$ cat src/rtl/mult_div_unit.sv
// Iterative multiply/divide unit owning the architectural HI/LO registers.
// MULT/MULTU use a shift-add datapath and DIV/DIVU use a restoring
// shift-subtract datapath. Both run on magnitudes; signs are applied in a
// final FIXUP cycle, which is also the only point where HI/LO change for
// multi-cycle ops. MTHI/MTLO write HI/LO directly from IDLE.
module mult_div_unit #(
  parameter int WIDTH = 32
) (
  input  logic             clk,
  input  logic             reset,
  input  logic             start,
  input  logic [2:0]       op,
  input  logic [WIDTH-1:0] a,
  input  logic [WIDTH-1:0] b,
  output logic             busy,
  output logic             done,
  output logic [WIDTH-1:0] hi,
  output logic [WIDTH-1:0] lo
);

  localparam int CW = $clog2(WIDTH);

  localparam logic [2:0] OP_MULT  = 3'b000;
  localparam logic [2:0] OP_MULTU = 3'b001;
  localparam logic [2:0] OP_DIV   = 3'b010;
  localparam logic [2:0] OP_DIVU  = 3'b011;
  localparam logic [2:0] OP_MTHI  = 3'b100;
  localparam logic [2:0] OP_MTLO  = 3'b101;

  localparam logic [1:0] S_IDLE  = 2'd0;
  localparam logic [1:0] S_MUL   = 2'd1;
  localparam logic [1:0] S_DIV   = 2'd2;
  localparam logic [1:0] S_FIXUP = 2'd3;

  logic [1:0]         state_q, state_d;
  logic [CW-1:0]      count_q, count_d;
  logic [2*WIDTH-1:0] acc_q, acc_d;
  logic [WIDTH-1:0]   a_mag_q, a_mag_d;
  logic [WIDTH-1:0]   b_mag_q, b_mag_d;
  logic               sign_a_q, sign_a_d;
  logic               sign_b_q, sign_b_d;
  logic               is_div_q, is_div_d;
  logic               b_zero_q, b_zero_d;
  logic [WIDTH-1:0]   hi_q, hi_d;
  logic [WIDTH-1:0]   lo_q, lo_d;
  logic               busy_q, busy_d;
  logic               done_q, done_d;

  // Operand decode: signed ops take magnitudes, unsigned ops pass raw values.
  logic             signed_op;
  logic             a_neg, b_neg;
  logic [WIDTH-1:0] a_abs, b_abs;

  assign signed_op = (op == OP_MULT) || (op == OP_DIV);
  assign a_neg     = signed_op && a[WIDTH-1];
  assign b_neg     = signed_op && b[WIDTH-1];
  // INT_MIN negates to itself, which is exactly its unsigned magnitude.
  assign a_abs     = a_neg ? -a : a;
  assign b_abs     = b_neg ? -b : b;

  // One shift-add step: add multiplicand to the upper half when the current
  // multiplier bit (acc LSB) is set, then shift the whole accumulator right.
  logic [WIDTH:0]     mul_sum;
  logic [2*WIDTH-1:0] mul_next;

  assign mul_sum  = {1'b0, acc_q[2*WIDTH-1:WIDTH]} +
                    {1'b0, (acc_q[0] ? a_mag_q : {WIDTH{1'b0}})};
  assign mul_next = {mul_sum, acc_q[WIDTH-1:1]};

  // One restoring divide step on {remainder, quotient}: shift left one bit,
  // trial-subtract the divisor, keep the difference only if it is non-negative.
  logic [WIDTH:0]     div_shift;
  logic [WIDTH:0]     div_diff;
  logic [2*WIDTH-1:0] div_next;

  assign div_shift = acc_q[2*WIDTH-1:WIDTH-1];
  assign div_diff  = div_shift - {1'b0, b_mag_q};
  assign div_next  = div_diff[WIDTH]
                   ? {div_shift[WIDTH-1:0], acc_q[WIDTH-2:0], 1'b0}
                   : {div_diff[WIDTH-1:0],  acc_q[WIDTH-2:0], 1'b1};

  // Sign fixup of the finished magnitude result.
  logic               res_neg;
  logic [2*WIDTH-1:0] prod_fix;
  logic [WIDTH-1:0]   quo_fix, rem_fix, a_orig;

  assign res_neg  = sign_a_q ^ sign_b_q;
  assign prod_fix = res_neg ? -acc_q : acc_q;
  assign quo_fix  = res_neg ? -acc_q[WIDTH-1:0] : acc_q[WIDTH-1:0];
  assign rem_fix  = sign_a_q ? -acc_q[2*WIDTH-1:WIDTH] : acc_q[2*WIDTH-1:WIDTH];
  assign a_orig   = sign_a_q ? -a_mag_q : a_mag_q;

  // Next-state logic for the control FSM, datapath and HI/LO.
  always_comb begin
    // NOTE: every signal gets its hold value first, so no path through the
    // case below can leave one unassigned and infer a latch.
    state_d  = state_q;
    count_d  = count_q;
    acc_d    = acc_q;
    a_mag_d  = a_mag_q;
    b_mag_d  = b_mag_q;
    sign_a_d = sign_a_q;
    sign_b_d = sign_b_q;
    is_div_d = is_div_q;
    b_zero_d = b_zero_q;
    hi_d     = hi_q;
    lo_d     = lo_q;
    busy_d   = busy_q;
    done_d   = 1'b0;

    case (state_q)
      S_IDLE: begin
        if (start) begin
          case (op)
            OP_MULT, OP_MULTU, OP_DIV, OP_DIVU: begin
              a_mag_d  = a_abs;
              b_mag_d  = b_abs;
              sign_a_d = a_neg;
              sign_b_d = b_neg;
              is_div_d = op[1];
              b_zero_d = (b == '0);
              count_d  = '0;
              busy_d   = 1'b1;
              // Multiply keeps the multiplier in the low half; divide keeps
              // the dividend there. The upper half always starts cleared.
              acc_d    = {{WIDTH{1'b0}}, (op[1] ? a_abs : b_abs)};
              state_d  = op[1] ? S_DIV : S_MUL;
            end
            OP_MTHI: hi_d = a;
            OP_MTLO: lo_d = a;
            default: ;
          endcase
        end
      end

      S_MUL: begin
        acc_d   = mul_next;
        count_d = count_q + 1'b1;
        if (count_q == CW'(WIDTH - 1)) state_d = S_FIXUP;
      end

      S_DIV: begin
        acc_d   = div_next;
        count_d = count_q + 1'b1;
        if (count_q == CW'(WIDTH - 1)) state_d = S_FIXUP;
      end

      S_FIXUP: begin
        if (!is_div_q) begin
          hi_d = prod_fix[2*WIDTH-1:WIDTH];
          lo_d = prod_fix[WIDTH-1:0];
        end else if (b_zero_q) begin
          hi_d = a_orig;
          lo_d = {WIDTH{1'b1}};
        end else begin
          hi_d = rem_fix;
          lo_d = quo_fix;
        end
        done_d  = 1'b1;
        busy_d  = 1'b0;
        state_d = S_IDLE;
      end

      default: state_d = S_IDLE;
    endcase
  end

  // State registers; reset aborts any operation and clears HI/LO.
  always_ff @(posedge clk or posedge reset) begin
    if (reset) begin
      state_q  <= S_IDLE;
      count_q  <= '0;
      acc_q    <= '0;
      a_mag_q  <= '0;
      b_mag_q  <= '0;
      sign_a_q <= 1'b0;
      sign_b_q <= 1'b0;
      is_div_q <= 1'b0;
      b_zero_q <= 1'b0;
      hi_q     <= '0;
      lo_q     <= '0;
      busy_q   <= 1'b0;
      done_q   <= 1'b0;
    end else begin
      // NOTE: non-blocking updates so every register samples the values from
      // before this edge, independent of statement order.
      state_q  <= state_d;
      count_q  <= count_d;
      acc_q    <= acc_d;
      a_mag_q  <= a_mag_d;
      b_mag_q  <= b_mag_d;
      sign_a_q <= sign_a_d;
      sign_b_q <= sign_b_d;
      is_div_q <= is_div_d;
      b_zero_q <= b_zero_d;
      hi_q     <= hi_d;
      lo_q     <= lo_d;
      busy_q   <= busy_d;
      done_q   <= done_d;
    end
  end

  assign busy = busy_q;
  assign done = done_q;
  assign hi   = hi_q;
  assign lo   = lo_q;

endmodule

$ cat config.mk
export PLATFORM = ihp-sg13g2
export DESIGN_NAME = mult_div_unit
export DESIGN_NICKNAME = d
export VERILOG_FILES = /design/src/rtl/mult_div_unit.sv
export SDC_FILE = /design/constraint.sdc
export NUM_CORES = 1
export LEC_CHECK = 0
export BUFFER_PORTS_ARGS = -buffer_cell sg13g2_buf_2
export CAP_MARGIN = 20
export CORE_MARGIN = 17
export CORE_UTILIZATION = 55
export DETAILED_ROUTE_END_ITERATION = 10
export PLACE_DENSITY = 0.77
export SYNTH_ARGS = -nofsm -noshare
export SYNTH_HDL_FRONTEND = slang
export SYNTH_SLANG_ARGS = --single-unit
$ cat constraint.sdc
create_clock -name clk -period 4.6 [get_ports clk]
set_input_delay 0 -clock clk [delete_from_list [all_inputs] [get_ports clk]]
set_output_delay 0 -clock clk [all_outputs]
set_load 0.1 [all_outputs]
# --- Word level (Yosys, flattened, before mapping) ---
# Index checks and enable logic that the tools add are counted.
totals:
  elab_cells: 89
  inputBits: 70
  output_inout_bits: 66
  regBits: 205
op_classes:
  muxes: 34
  bitwise_logic: 1
  n_addsub: 9
  n_reduce_logical: 18
  n_eq_ne: 14
op_table:
  columns: ["cell", "count"]
  rows:
  - ["2-to-1 mux 32 bit", 15]
  - ["2-to-1 mux 64 bit", 4]
  - ["case mux 64 bit (3 select lines)", 1]
  - ["negation 32 bit", 5]
  - ["case mux 32 bit (2 select lines)", 2]
  - ["negation 64 bit", 1]
  - ["adder 32 x 32 -> 33 bit", 1]
  - ["subtractor 33 x 32 -> 33 bit", 1]
  - ["zero test 32 bit", 1]
  - ["AND reduction 3 bit", 7]
  - ["2-to-1 mux 5 bit", 2]
  - ["case mux 5 bit (2 select lines)", 1]
  - ["2-to-1 mux 2 bit", 4]
  - ["!= test 2 x 1 -> 1 bit (second input constant)", 4]
  - ["== test 3 x 2 -> 1 bit (second input constant)", 2]
  - ["== test 3 bit (second input constant)", 2]
  - ["case mux 2 bit (3 select lines)", 1]
  - ["adder 5 x 1 -> 5 bit (second input constant)", 1]
  - ["== test 5 bit (second input constant)", 1]
  - ["== test 2 bit (second input constant)", 2]
  - ["nonzero test 2 bit", 2]
  - ["OR reduction 4 bit", 1]
  - ["== test 3 x 1 -> 1 bit (second input constant)", 1]
  - ["zero test 3 bit", 1]
  - ["other kinds (10)", 13]

# --- Logic depth before layout (Yosys ltp) ---
# Gate-level depths: netlist (run 1).
logic_depth:
  ltp_word: 8
  ltp_mapped: 28
  depth_no_buf: 20

# --- Worst setup path after synthesis (run 1) ---
# Ideal clock, no wire load.
synth_timing:
  kind: "register to register"
  start: "register acc_q[33]"
  end: "register acc_q[58]"
  setup_slack_ps: 1388
  setup_ps: 124
  path_stages_with_launch: 28
  path_buffers: 7
  arrival_time_ps: 3088
  period_less_slack_ps: 3212
  required_time_ps: 4476
  path_cell_list: "dfrbpq_1 -> buf_16 -> inv_1 -> a221oi_1 -> buf_4 -> a221oi_1 -> o21ai_1 -> buf_4 -> a221oi_1 -> buf_2 -> a21o_1 -> a22oi_1 -> buf_4 -> nor3_2 -> o21ai_1 -> a21oi_2 -> a221oi_1 -> or4_1 -> buf_2 -> a21oi_1 -> o21ai_1 -> a221oi_1 -> xor2_1 -> buf_4 -> nor3_1 -> xnor2_1 -> nor2_1 -> or4_1"
synth_via:
  elab_chain_len: 3
  elab_cells_between_ends: 4
  classes_between: "2 x add/sub; 2 x mux"
synth_rtl:
  columns: ["item", "line", "source"]
  rows:
  - ["start: declaration", "37", "logic [2*WIDTH-1:0] acc_q, acc_d;"]
  - ["start signal: assignment", "173", "acc_q <= '0;"]
  - ["start signal: assignment", "189", "acc_q <= acc_d;"]
  - ["subtractor 33 x 32 -> 33 bit", "77", "assign div_diff = div_shift - {1'b0, b_mag_q};"]
  - ["2-to-1 mux 64 bit", "79", "? {div_shift[WIDTH-1:0], acc_q[WIDTH-2:0], 1'b0}"]
  - ["case mux 64 bit (3 select lines) (*)", "111", "case (state_q)"]
# Mark *: on every way between the ends. The rest lies on a longest branch, timed or not.
# A chain may end at the register's enable or synchronous reset.

# --- Worst setup path in the final report (run 1) ---
layout_timing:
  start: "register acc_q[31]"
  end: "register acc_q[33]"
layout_via:
  elab_chain_len: 3
layout_rtl:
  columns: ["item", "line"]
  rows:
  - ["subtractor 33 x 32 -> 33 bit", "77"]
  - ["2-to-1 mux 64 bit", "79"]
  - ["case mux 64 bit (3 select lines)", "111"]
# Every way passes these cells.

==> summary.md, run 1 <==
The run finished with clean final reports. For the overall power, the log shows 11.71 mW. Entering global routing, the biggest net connects 9 pins. The worst setup path is launched from a register. The run gives 0 as the well-tap cell count.

For the number of fill cells, the log shows 3188. The finished cells cover 35440 sq um. TritonCTS built the clock tree. The tools report the arrival time reported for the critical path endpoint as 4.35 ns. After detailed routing, the average wire length per cell comes to 32.41 microns. Port buffering added 135 buffers.

The critical path contains buffers and inverters numbering 3 combined. The signal on the critical path passes through nor2b_2 -> a221oi_1 -> a221oi_1 -> o21ai_1 -> a221oi_1 -> buf_2 -> a21o_1 -> a22oi_1 -> nor3_2 -> o21ai_1 -> a21oi_2 -> a221oi_1 -> or4_1 -> a21oi_1 -> o21ai_1 -> a221oi_1 -> xor2_1 -> buf_8 -> buf_1 -> nor2_1 -> xnor2_1 -> o21ai_1. Across every metal layer, demand over resource in global routing totals 14.45%. From left edge to right edge, the die measures 279.1 microns. The routed design has 87890 microns of wire. Counting I/O delays and the setup requirement, the final critical path takes 4.177 ns. The worst clock skew on the final layout is 0.01620 ns. The placer congestion estimate came out at 0.5616. The first detailed-routing pass ran for 5 iterations. The maximum number of buffers from clock root to sink is 3, and the combined area of all synthesized cells is 33030 sq um. The slew of the pin with the lowest slew margin works out to 0.7507 ns.

The tools report the detailed-route DRC error count as 0. The die covers 77880 sq um. The first global-routing pass estimated 131600 microns of wire. The area growth from synthesis to final layout works out to 7.295%. The most area-hungry cell type in the Yosys netlist was dfrbpq_1.

For the final layout net count, the log shows 2781. The worst hold path belongs to the class in -> reg. The share of synthesized area in the top cell type comes to 30.41%.

Summed over all layers, the global routing overflow is 0. In this run the static leakage power is 1679 nW. The logs give 0 for the max-fanout violation count and 4.77 ns for the required arrival time at the worst endpoint. The via count of the first global-routing pass is 18350, and the maximum vdd drop is 0.01088 V. The hold violation total from the final report is 0, and the initial standard-cell utilization of the core is 55.88%.

In the layout the commonest cells are nor2_1, o21ai_1, nand2_1. Summed over all failing endpoints, the final setup total negative slack is 0 ns. The repair_antennas step left the layout with diodes totalling 0. Counting distinct cell types in the post-synthesis netlist gives 39. Once detail routing completed, the nets flagged for antenna violations numbered 0. The number of synthesized register bits is 205. Maximum fanout along the worst path: 7. The number of antenna violations at the first check in global routing is 0, and the average footprint of a synthesized cell is 12.85 sq um.

The floorplan has 64 rows. The cell class contributing the biggest share of worst-path delay was compound AO/OA/AOI/OAI gates. Setup violations remaining at the end of the flow were counted as 0. The endpoint class of the critical path is a register. Setup repair after global routing left no endpoint under its margin. The run gives 1 as the Yosys warning count.

Leaving out fill and tap cells, the most frequent cell in the layout is nor2_1. For this run, the share of the core covered by cells in the final layout is 59.96%. Of the cells placed in the final design, the portion with a size suffix greater than 1 is 7.633%. Buffers inserted during clock tree synthesis total 31.

Worst-path cell with the longest stage delay: xor2_1. The count of final max-slew check failures was 0. The critical path in this run is classified as reg -> reg.

The worst slew slack as a fraction of its limit came out at 70.06%. Once detailed placement completed, the half-perimeter wirelength came to 70870 microns. Clock tree synthesis selected as its root buffer the cell buf_8. The logs give 59110 sq um for the core area and 2 for the H-tree depth.

Across all layers, the routed design uses 19360 vias. Pin placement for this block handled 136 I/O pins. Gate count of the mapped netlist: 2571.

Yosys attributes the largest share of cell area to dfrbpq_1, xnor2_1, o21ai_1. Gates resized during post-CTS repair numbered 0. The tool flagged a number of max-cap violations equal to 0.

For the worst-skew pair, the clock arrives at the later sink with an insertion delay of 0.32 ns. After the first detailed-routing iteration, the DRC count stood at 1957. The die is 279.1 microns tall. Counting every net in the synthesized netlist gives 2641. In this design, the stage delay of the slowest critical-path cell is 0.40 ns. Once placement finished, the instance area stood at 33290 sq um. Sequential cells were found to cover 30.41% of the synthesized design area. Power spread over the standard cell area amounts to 330.3 nW/um^2. After clock tree synthesis, the clock-pin slew on the worst setup and hold paths is 0.03 ns. Counting stages on the worst path, the most repeated cell is a221oi_1. The number of sinks driven by the clock tree was 205; the number of vias per cell after detailed routing was 7.139. In the finished design, the share of the clock period the worst path needs comes to 90.81%. Based on the critical path, the design can be clocked at up to 0.2394 GHz.
worst register-to-register path, delay by kind of cell (launching register included):
kind / cells / stage delay, ns
compound gates: 13 / 2.09
simple gates: 4 / 0.65
buf+inv: 3 / 0.51
xor+xnor: 2 / 0.50
flops: 1 / 0.26
sequential cells by signal, indices dropped and copies added, names as in the netlist, 2 cells and up:
signal / flops
a_mag_q: 32
acc_q: 64
state_q: 2
count_q: 5
b_mag_q: 32
hi: 32
lo: 32
layout make-up:
class                   instances  area (sq um)  area share [%]
flip-flops and latches        205         10040           28.34
inverters                     114         620.5           1.751
multi-input cells            1924         19530           55.12
repair buffers                435          3832           10.81
clock buffers                  34          1412           3.983
path summary, 6_finish.rpt:
path                                        from  slack, ns                       to  cells past startpoint
setup / recovery           acc_q[31]$_DFFE_PP0P_       0.42    acc_q[33]$_DFFE_PP0P_                     22
hold / removal                             b[31]       0.03  b_mag_q[31]$_DFFE_PP0P_                      3
setup reg to reg           acc_q[31]$_DFFE_PP0P_       0.42    acc_q[33]$_DFFE_PP0P_                     22
hold reg to reg                hi[7]$_DFFE_PP0P_       0.28        hi[7]$_DFFE_PP0P_                      2
max in group asynchronous                  reset       2.76       hi[10]$_DFFE_PP0P_                      8
min in group asynchronous                  reset       0.41  b_mag_q[28]$_DFFE_PP0P_                      3
synth_stat cells (all sizes together):
| cell type | number |
|---|---|
| buf | 328 |
| nor2 | 288 |
| o21ai | 278 |
| nand2 | 274 |
| a21oi | 244 |
| xnor2 | 215 |
| dfrbpq | 205 |
| inv | 114 |
| a221oi | 86 |
| a22oi | 76 |
| nor3 | 65 |
| a21o | 58 |
| nand2b | 55 |
| xor2 | 48 |
| mux2 | 41 |
| and2 | 36 |
| nor2b | 36 |
| nand3 | 31 |
| nand4 | 20 |
| nand3b | 15 |
| or2 | 15 |
| nor4 | 14 |
| or3 | 9 |
| or4 | 8 |
| and3 | 6 |
| and4 | 5 |
| mux4 | 1 |
what timing repair did:
action | in CTS | in global routing
hold endpoints to repair | 43 | 0
hold buffers | 43 | 0
setup endpoints to repair | 0 | 16
setup buffers | 0 | 3
layer usage:
layer   routed length, microns  GRT usage (%)  vias up
Metal1                       -              -     9089
Metal2                   39780          34.22     9019
Metal3                   38460          22.69     1219
Metal4                    9538          2.238       34
Metal5                     115              0        -
through the flow:
| stage | instances | hold slack, ns | setup slack (ns) |
|---|---|---|---|
| 2_1_floorplan | 2571 | 0.1332 | 0.9181 |
| 3_3_place_gp | 2632 | 0.2192 | 0.5767 |
| 3_5_place_dp | 2632 | 0.2209 | 0.3843 |
| 4_1_cts | 2709 | 0.0005737 | 0.3625 |
| 5_1_grt | 2712 | 0.005231 | 0.1665 |
| 6_report | 2712 | 0.02570 | 0.4229 |
where the power goes:
group          switching, mW  internal [mW]  total [mW]
clock                  0.572          0.974        1.55
sequential             0.631           3.55        4.18
combinational           3.94           2.04        5.98
kinds of logic (layout without fill, tap and decap cells):
group | count (synthesis) | count (layout) | share of synthesized area, %
simple gates | 877 | 877 | 22.29
buf+inv | 442 | 583 | 10.46
xor+xnor | 263 | 263 | 11.56
compound gates | 742 | 742 | 22.92
mux | 42 | 42 | 2.368
flops | 205 | 205 | 30.41
Note: power is estimated with default switching activity, not from simulation.
==> run 2: changes to the inputs <==
CAP_MARGIN = 0   (was 20)
CORE_UTILIZATION = 60   (was 55)
PLACE_DENSITY = 0.83   (was 0.77)
==> run 2 against run 1 <==
  * Final cell count about the same
  * Combinational power barely moved
  * Sequential share of layout area barely moved
  * Critical path type unchanged
==> summary.md, run 2 (synthesis results as in run 1) <==
The flow ran to the end, and the final reports show no timing, DRC or antenna violations. Setup repair after global routing left no endpoint under its margin. Setup slack closes at 0.3431 ns.

Once layout is complete, the cells apart from fillers number 2713. The total overflow left after global routing is 0. First element of the critical path: a_mag_q[3]$_DFFE_PP0P_.

The total non-filler cell area in the finished layout came out at 35450 sq um. In this run the core area contains 61 standard-cell rows. The run gives 3 as the maximum number of buffers from clock root to sink. Of the cells placed in the final design, the portion with a size suffix greater than 1 is 7.482%. The register with the most flip-flops in the final layout is acc_q. The logs give 2633 for the instance count after placement with tap cells included and 54010 sq um for the core area. The tools report the achievable clock frequency as 0.2349 GHz. Across the run, the number of max-cap violations was 0. Once detail routing completed, the nets flagged for antenna violations numbered 0. The final count of negative-setup-slack endpoints was 0. The area growth from synthesis to layout is 7.333%. The arrival time reported for the critical path endpoint was 4.45 ns. For this design, the sink count on the clock tree is 205. The placed instances occupy a cell area of 33290 sq um. The maximum fanout along the worst path is 7. In this run the static leakage power is 1384 nW. The final layout net count is 2782. The number of antenna diodes in the final layout is 0.

The category of the worst setup path launch point is a register. The first global-routing pass estimated 128200 microns of wire. The pre-antenna-repair detailed-routing pass consisted of 5 iterations. For the placement-stage worst setup slack, the log shows 0.5375 ns. Summed over all failing endpoints, the final setup total negative slack is 0 ns.

Max-fanout violation count: 0. The critical setup path kind is reg -> reg. The hold path startpoint is a[23]. The number of vias per cell after detailed routing is 7.229, and the CTS buffer count is 31. STA classifies the critical path endpoint as a register. Detailed-route DRC error count: 0.

The hold violation total from the final report is 0. The number of post-CTS setup repair buffers was 0; the ratio of final minimum period to clock period was 92.54%. The die is 268.6 microns wide. In this run the number of H-tree levels came out at 2. The placer congestion estimate was 0.5862.

TritonCTS built the clock tree. For this floorplan the total number of well-tap instances is 0. The worst path needs 4.257 ns of the cycle, external delays included.

Clock tree synthesis selected as its root buffer the cell buf_8. IR analysis of the VDD net gives a maximum drop of 0.007413 V. In the layout the commonest cells are nor2_1, o21ai_1, nand2_1. The worst slew slack as a fraction of its limit was 71.45%.

Dividing the detail-routed wire length by the instance count gives 31.11 microns. The later-pin clock latency in the skew report is 0.32 ns, and the total power density per cell area is 329.4 nW/um^2. The die height was 268.6 microns; the clock transition at the register clock pins on the worst setup and hold paths after CTS was 0.03 ns. The initial standard-cell utilization of the core was 61.16%; the placed wire-length estimate after detailed placement was 65950 microns.

Commonest non-fill, non-tap cell in the layout: nor2_1. The number of flip-flops in the largest register works out to 64. The floorplan step defined a die boundary enclosing 72160 sq um. The first routing iteration left 1996 violations. The tools report the reg-to-reg critical path startpoint as a_mag_q[3]$_DFFE_PP0P_. Via count of the first global-routing pass: 18350. The tools report the count of final max-slew check failures as 0. Largest net degree at the start of global routing: 9. The run gives 0.01870 ns as the worst clock skew on the final layout. The path class of the tightest hold or removal check is in -> reg.

For this block, the via count after detailed routing is 19610. In the global route stage, overall resource usage came out at 14.84%. For the pin with the worst max-slew slack, the measured transition is 0.7159 ns. STA puts the critical path data required time at 4.79 ns.

The run gives 84390 microns as the final routed wirelength across all metal layers. The count of buffers added on input and output ports is 135. The number of antenna violations at the first check in global routing is 0.

Summing internal, switching and leakage power gives 11.68 mW. For the total I/O pin count, the log shows 136.
[run 2: cell types whose count changed in the layout (fill, tap and decap cells not counted)]
| cell | delta |
|---|---|
| buf_2 | -3 |
| dlygate4sd3_1 | +3 |
| buf_1 | +2 |
| buf_8 | -1 |
[run 2: per-layer routing]
layer   share of wire, %  wire, microns  GRT usage [%]
Metal5              0.44            372              0
Metal3                40          34160          21.44
Metal2                47          39550          37.79
Metal4                12          10310          2.102
[run 2: final timing paths]
path | cells past startpoint | endpoint | slack, ns
worst min-delay path | 4 | a_mag_q[23]$_DFFE_PP0P_ | 0.01
min in group asynchronous | 3 | hi[31]$_DFFE_PP0P_ | 0.17
worst max-delay path | 21 | acc_q[62]$_DFFE_PP0P_ | 0.34
worst min register to register | 2 | hi[30]$_DFFE_PP0P_ | 0.29
worst max register to register | 21 | acc_q[62]$_DFFE_PP0P_ | 0.34
max in group asynchronous | 6 | lo[1]$_DFFE_PP0P_ | 3.46
[run 2: metrics by stage]
stage / util (%) / hold slack, ns
after floorplan: - / 0.1332
after detailed placement: 61.64 / 0.2253
after CTS: 65.58 / 0.0009465
final: 65.64 / 0.01400
after global routing: 65.64 / 0.001367
after global placement: 61.64 / 0.2174
[run 2: critical path, stage by stage (launching register included)]
cell,delay [ns]
dfrbpq_1,0.24
buf_1,0.15
a22oi_1,0.14
and3_1,0.15
a221oi_1,0.15
nand4_1,0.13
a21o_2,0.15
a22oi_1,0.12
o21ai_1,0.14
nand3_1,0.14
a221oi_1,0.54
a21oi_1,0.22
o21ai_1,0.18
nand4_1,0.31
a221oi_1,0.25
nor4_1,0.11
nor4_2,0.19
a221oi_1,0.16
o21ai_1,0.15
nand4_1,0.26
mux2_1,0.20
nand3_1,0.07
[run 2: timing repair]
item,CTS,global route
hold buffers,44,2
hold endpoints to repair,50,2
gates resized for setup,0,0
[run 2: where the power goes]
part	switching [mW]	total [mW]	internal, mW
Clock	0.555	1.53	0.974
Combinational	3.93	5.96	2.03
Sequential	0.635	4.18	3.55
Total	5.12	11.7	6.56
[run 2: cell type report]
type | instances | area [sq um]
inverter | 114 | 620.5
sequential | 205 | 10040
timing repair buffer | 436 | 3845
fill | 2667 | 18560
multi-input combinational | 1924 | 19530
clock buffer | 34 | 1412
==> run 3: changes to the inputs <==
ABC_AREA = 1   (was not set)
PLACE_DENSITY = 0.84   (was 0.83)
SLEW_MARGIN = 20   (was not set)
==> run 3 against run 2 <==
  * Critical path depth increased by 17
  * Synthesized cell count down 0.97%
  * Die area shrank 7.2%
  * Critical endpoint is now hi[25]$_DFFE_PP0P_
  * Highest routed layer unchanged
==> summary.md, run 3 <==
The layout has 2429 filler cells. In this run the power density over the cells is 341.8 nW/um^2. The tools report the total non-filler cell area in the finished layout as 34010 sq um. The sequential fraction of the synthesis area is 33.13%.

Wire segments on Metal4 add up to 8502 microns in the final route. The floorplan has 58 rows. Once the floorplan was initialized, standard cells occupied 61.70% of the core. The tree is rooted in a buf_8.

Via count of the first global-routing pass: 18020. The first-iteration detailed-routing DRC count was 2117. The fraction of synthesized cell area taken by the top area cell type works out to 33.13%. In the final design database the tool counted 2862 nets. The combined buffer and inverter count along the critical path is 7, and the average footprint of a synthesized cell is 11.91 sq um.

For the CTS buffer count, the log shows 31. The design received a total of 0 well taps at floorplan. By count the netlist is led by a21oi_1, nand2_1, inv_1, o21ai_1, nor2_1.

Final hold analysis gives a worst-case slack of 0.02081 ns. The pre-antenna-repair detailed-routing pass consisted of 5 iterations. The largest stage delay on the critical path came out at 0.28 ns. The Metal2 routed wirelength after detailed routing was 36810 microns. The hold violation total from the final report came out at 0. In the post-synthesis netlist, the biggest area contributors are dfrbpq_1, a21oi_1, nand2_1. The logs give 0 for the final count of negative-setup-slack endpoints and 30320 sq um for the combined area of all synthesized cells. Cell with the most instances on the worst path: nor2_2.

At the end of routability-driven placement, the weighted congestion stood at 0.5434. For the area enclosed by the die boundary, the log shows 66970 sq um. Total track usage: 15.61%. When the netlist entered floorplanning its net count stood at 2616. On the critical path, the stage with the largest delay is an instance of dfrbpq_1. Sequential cell area in the final layout: 10040 sq um.

The library cells used most frequently in the layout, excluding fill and tap cells, are a21oi_1, nand2_1, inv_1. Number of synthesized register bits: 205. The placed wire-length estimate after detailed placement was 62220 microns. The core occupancy in the finished layout is 69.21%, and the count of final max-slew check failures is 0.

The number of antenna violations at the first check in global routing came out at 0. Cells with a size suffix above 1 make up 8.235% of the layout. The count of maximum capacitance violations is 0.

The run gives 80760 microns as the final routed wirelength across all metal layers. STA classifies the critical path startpoint as a register. Total via count in the routed design: 19290.

Data on the critical path is required at its endpoint by 4.78 ns. The wire length per cell was 28.92 microns; the largest net degree at the start of global routing was 9. Ranked by flip-flop count, first place goes to acc_q. The core region is 49140 sq um. The die is 258.8 microns wide. After detailed routing, the number of remaining DRC violations is 0. The wire length of the first global-routing pass is 123900 microns, and the ratio of final minimum period to clock period is 92.62%. The arrival time reported for the critical path endpoint is 4.44 ns.

The area growth from synthesis to final layout was 12.18%; the die height was 258.8 microns. The total I/O pin count is 136, and the maximum number of buffers from clock root to sink is 3. Of all cell types, the one taking the most synthesized area is dfrbpq_1. The worst-case IR drop observed on VDD is 0.008445 V.

On the final layout, the worst clock skew is 0.01200 ns. Kind of path behind the tightest hold check: in -> reg. Timing would allow up to 0.2347 GHz. The cell class contributing the biggest share of worst-path delay was simple AND/OR/NAND/NOR gates.

The tools report the max-fanout violation count as 0. The most common cell in the synthesized netlist is a21oi_1. The number of vias per cell after detailed routing was 6.908; the gate count of the mapped netlist was 2546. Clock tree synthesis found a total of 205 sinks. The count of buffers added on input and output ports is 135. Maximum fanout along the worst path: 6. By startpoint and endpoint, the worst setup path is classified as reg -> reg. The synthesized netlist contains 33 unique library cells. After global routing the overflow that remains totals 0. Leaving out fill and tap cells, the most frequent cell in the layout is a21oi_1. The flow ran to the end, and the final reports show no timing, DRC or antenna violations.

Worst slew slack as a fraction of its limit: 84.74%. After clock tree synthesis, the clock-pin slew on the worst setup and hold paths is 0.03 ns. The number of diodes added for antenna fixing was 0; the leakage power figure was 1148 nW. Among all flip-flop cells after synthesis, the most frequent one is dfrbpq_1. The worst setup path is captured at a register. For the later-pin clock latency in the skew report, the log shows 0.31 ns. The routed design uses 35280 microns of Metal3 wire. TritonCTS built the clock tree. The register with the most flip-flops in the layout has 64 of them.

The smallest clock period supported by the final layout is computed as 4.260 ns. The area after detailed placement is 31560 sq um, and the count of antenna-violating nets left after detailed routing is 0. Summed over all failing endpoints, the final setup total negative slack is 0 ns. For the Yosys warning count, the log shows 1. The H-tree depth is 2.

The slew of the pin with the lowest slew margin was 0.3826 ns. The total area of multi-input combinational cells is 16870 sq um.
==> run 3: power by group <==
group	switching [mW]	internal [mW]
sequential	0.618	3.58
combinational	4.03	1.87
clock	0.556	0.974
==> run 3: logic make-up (layout without fill, tap and decap cells) <==
| logic type | count (synthesis) | in the layout | synth area share, % |
|---|---|---|---|
| AND/OR/NAND/NOR | 973 | 973 | 26.99 |
| AO/OA/AOI/OAI | 721 | 721 | 22.94 |
| buffers and inverters | 528 | 775 | 11.23 |
| flip-flops | 205 | 205 | 33.13 |
| XOR/XNOR | 117 | 117 | 5.602 |
| multiplexers | 2 | 2 | 0.1197 |
==> run 3: worst register-to-register path, delay by kind of cell (launching register included) <==
kind / cells / stage delay [ns]
AND/OR/NAND/NOR: 27 / 3.01
AO/OA/AOI/OAI: 4 / 0.50
buffers and inverters: 7 / 0.34
flip-flops: 1 / 0.28
==> run 3: stage by stage <==
stage | cells | power (mW) | worst slack, ns
5_1_grt | 2793 | 12.25 | -0.009624
3_3_place_gp | 2693 | 9.613 | 0.6848
6_report | 2793 | 11.63 | 0.3397
3_5_place_dp | 2693 | 9.822 | 0.5039
2_1_floorplan | 2546 | 8.407 | 0.9181
4_1_cts | 2788 | 11.42 | 0.3897
==> run 3: final timing paths <==
kind / startpoint / end / slack, ns / cells after the start
max: acc_q[0]$_DFFE_PP0P_ / hi[25]$_DFFE_PP0P_ / 0.34 / 38
min: b[18] / b_mag_q[18]$_DFFE_PP0P_ / 0.02 / 3
max reg2reg: acc_q[0]$_DFFE_PP0P_ / hi[25]$_DFFE_PP0P_ / 0.34 / 38
min reg2reg: count_q[4]$_DFFE_PP0P_ / count_q[4]$_DFFE_PP0P_ / 0.29 / 2
max in group asynchronous: reset / acc_q[7]$_DFFE_PP0P_ / 3.17 / 7
min in group asynchronous: reset / lo[26]$_DFFE_PP0P_ / 0.13 / 2
==> run 3: layout make-up <==
type | instances | area share [%]
clock buffers | 34 | 4.150
inverters | 305 | 5.009
multi-input cells | 1813 | 49.61
flip-flops and latches | 205 | 29.53
repair buffers | 436 | 11.70
==> run 3: what timing repair did <==
action                     in CTS  in global routing
setup endpoints to repair       0                  3
resized for setup               0                  1
hold buffers                   61                  0
setup buffers                   0                  5
hold endpoints to repair      102                  0
==> run 3: metal layers <==
metal   part of all wire [%]  global-route usage [%]  up-vias
Metal2                    46                   37.43     8828
Metal5                  0.21                       0        -
Metal3                    44                   24.57     1320
Metal4                    11                   1.913       29
Metal1                     -                       -     9117
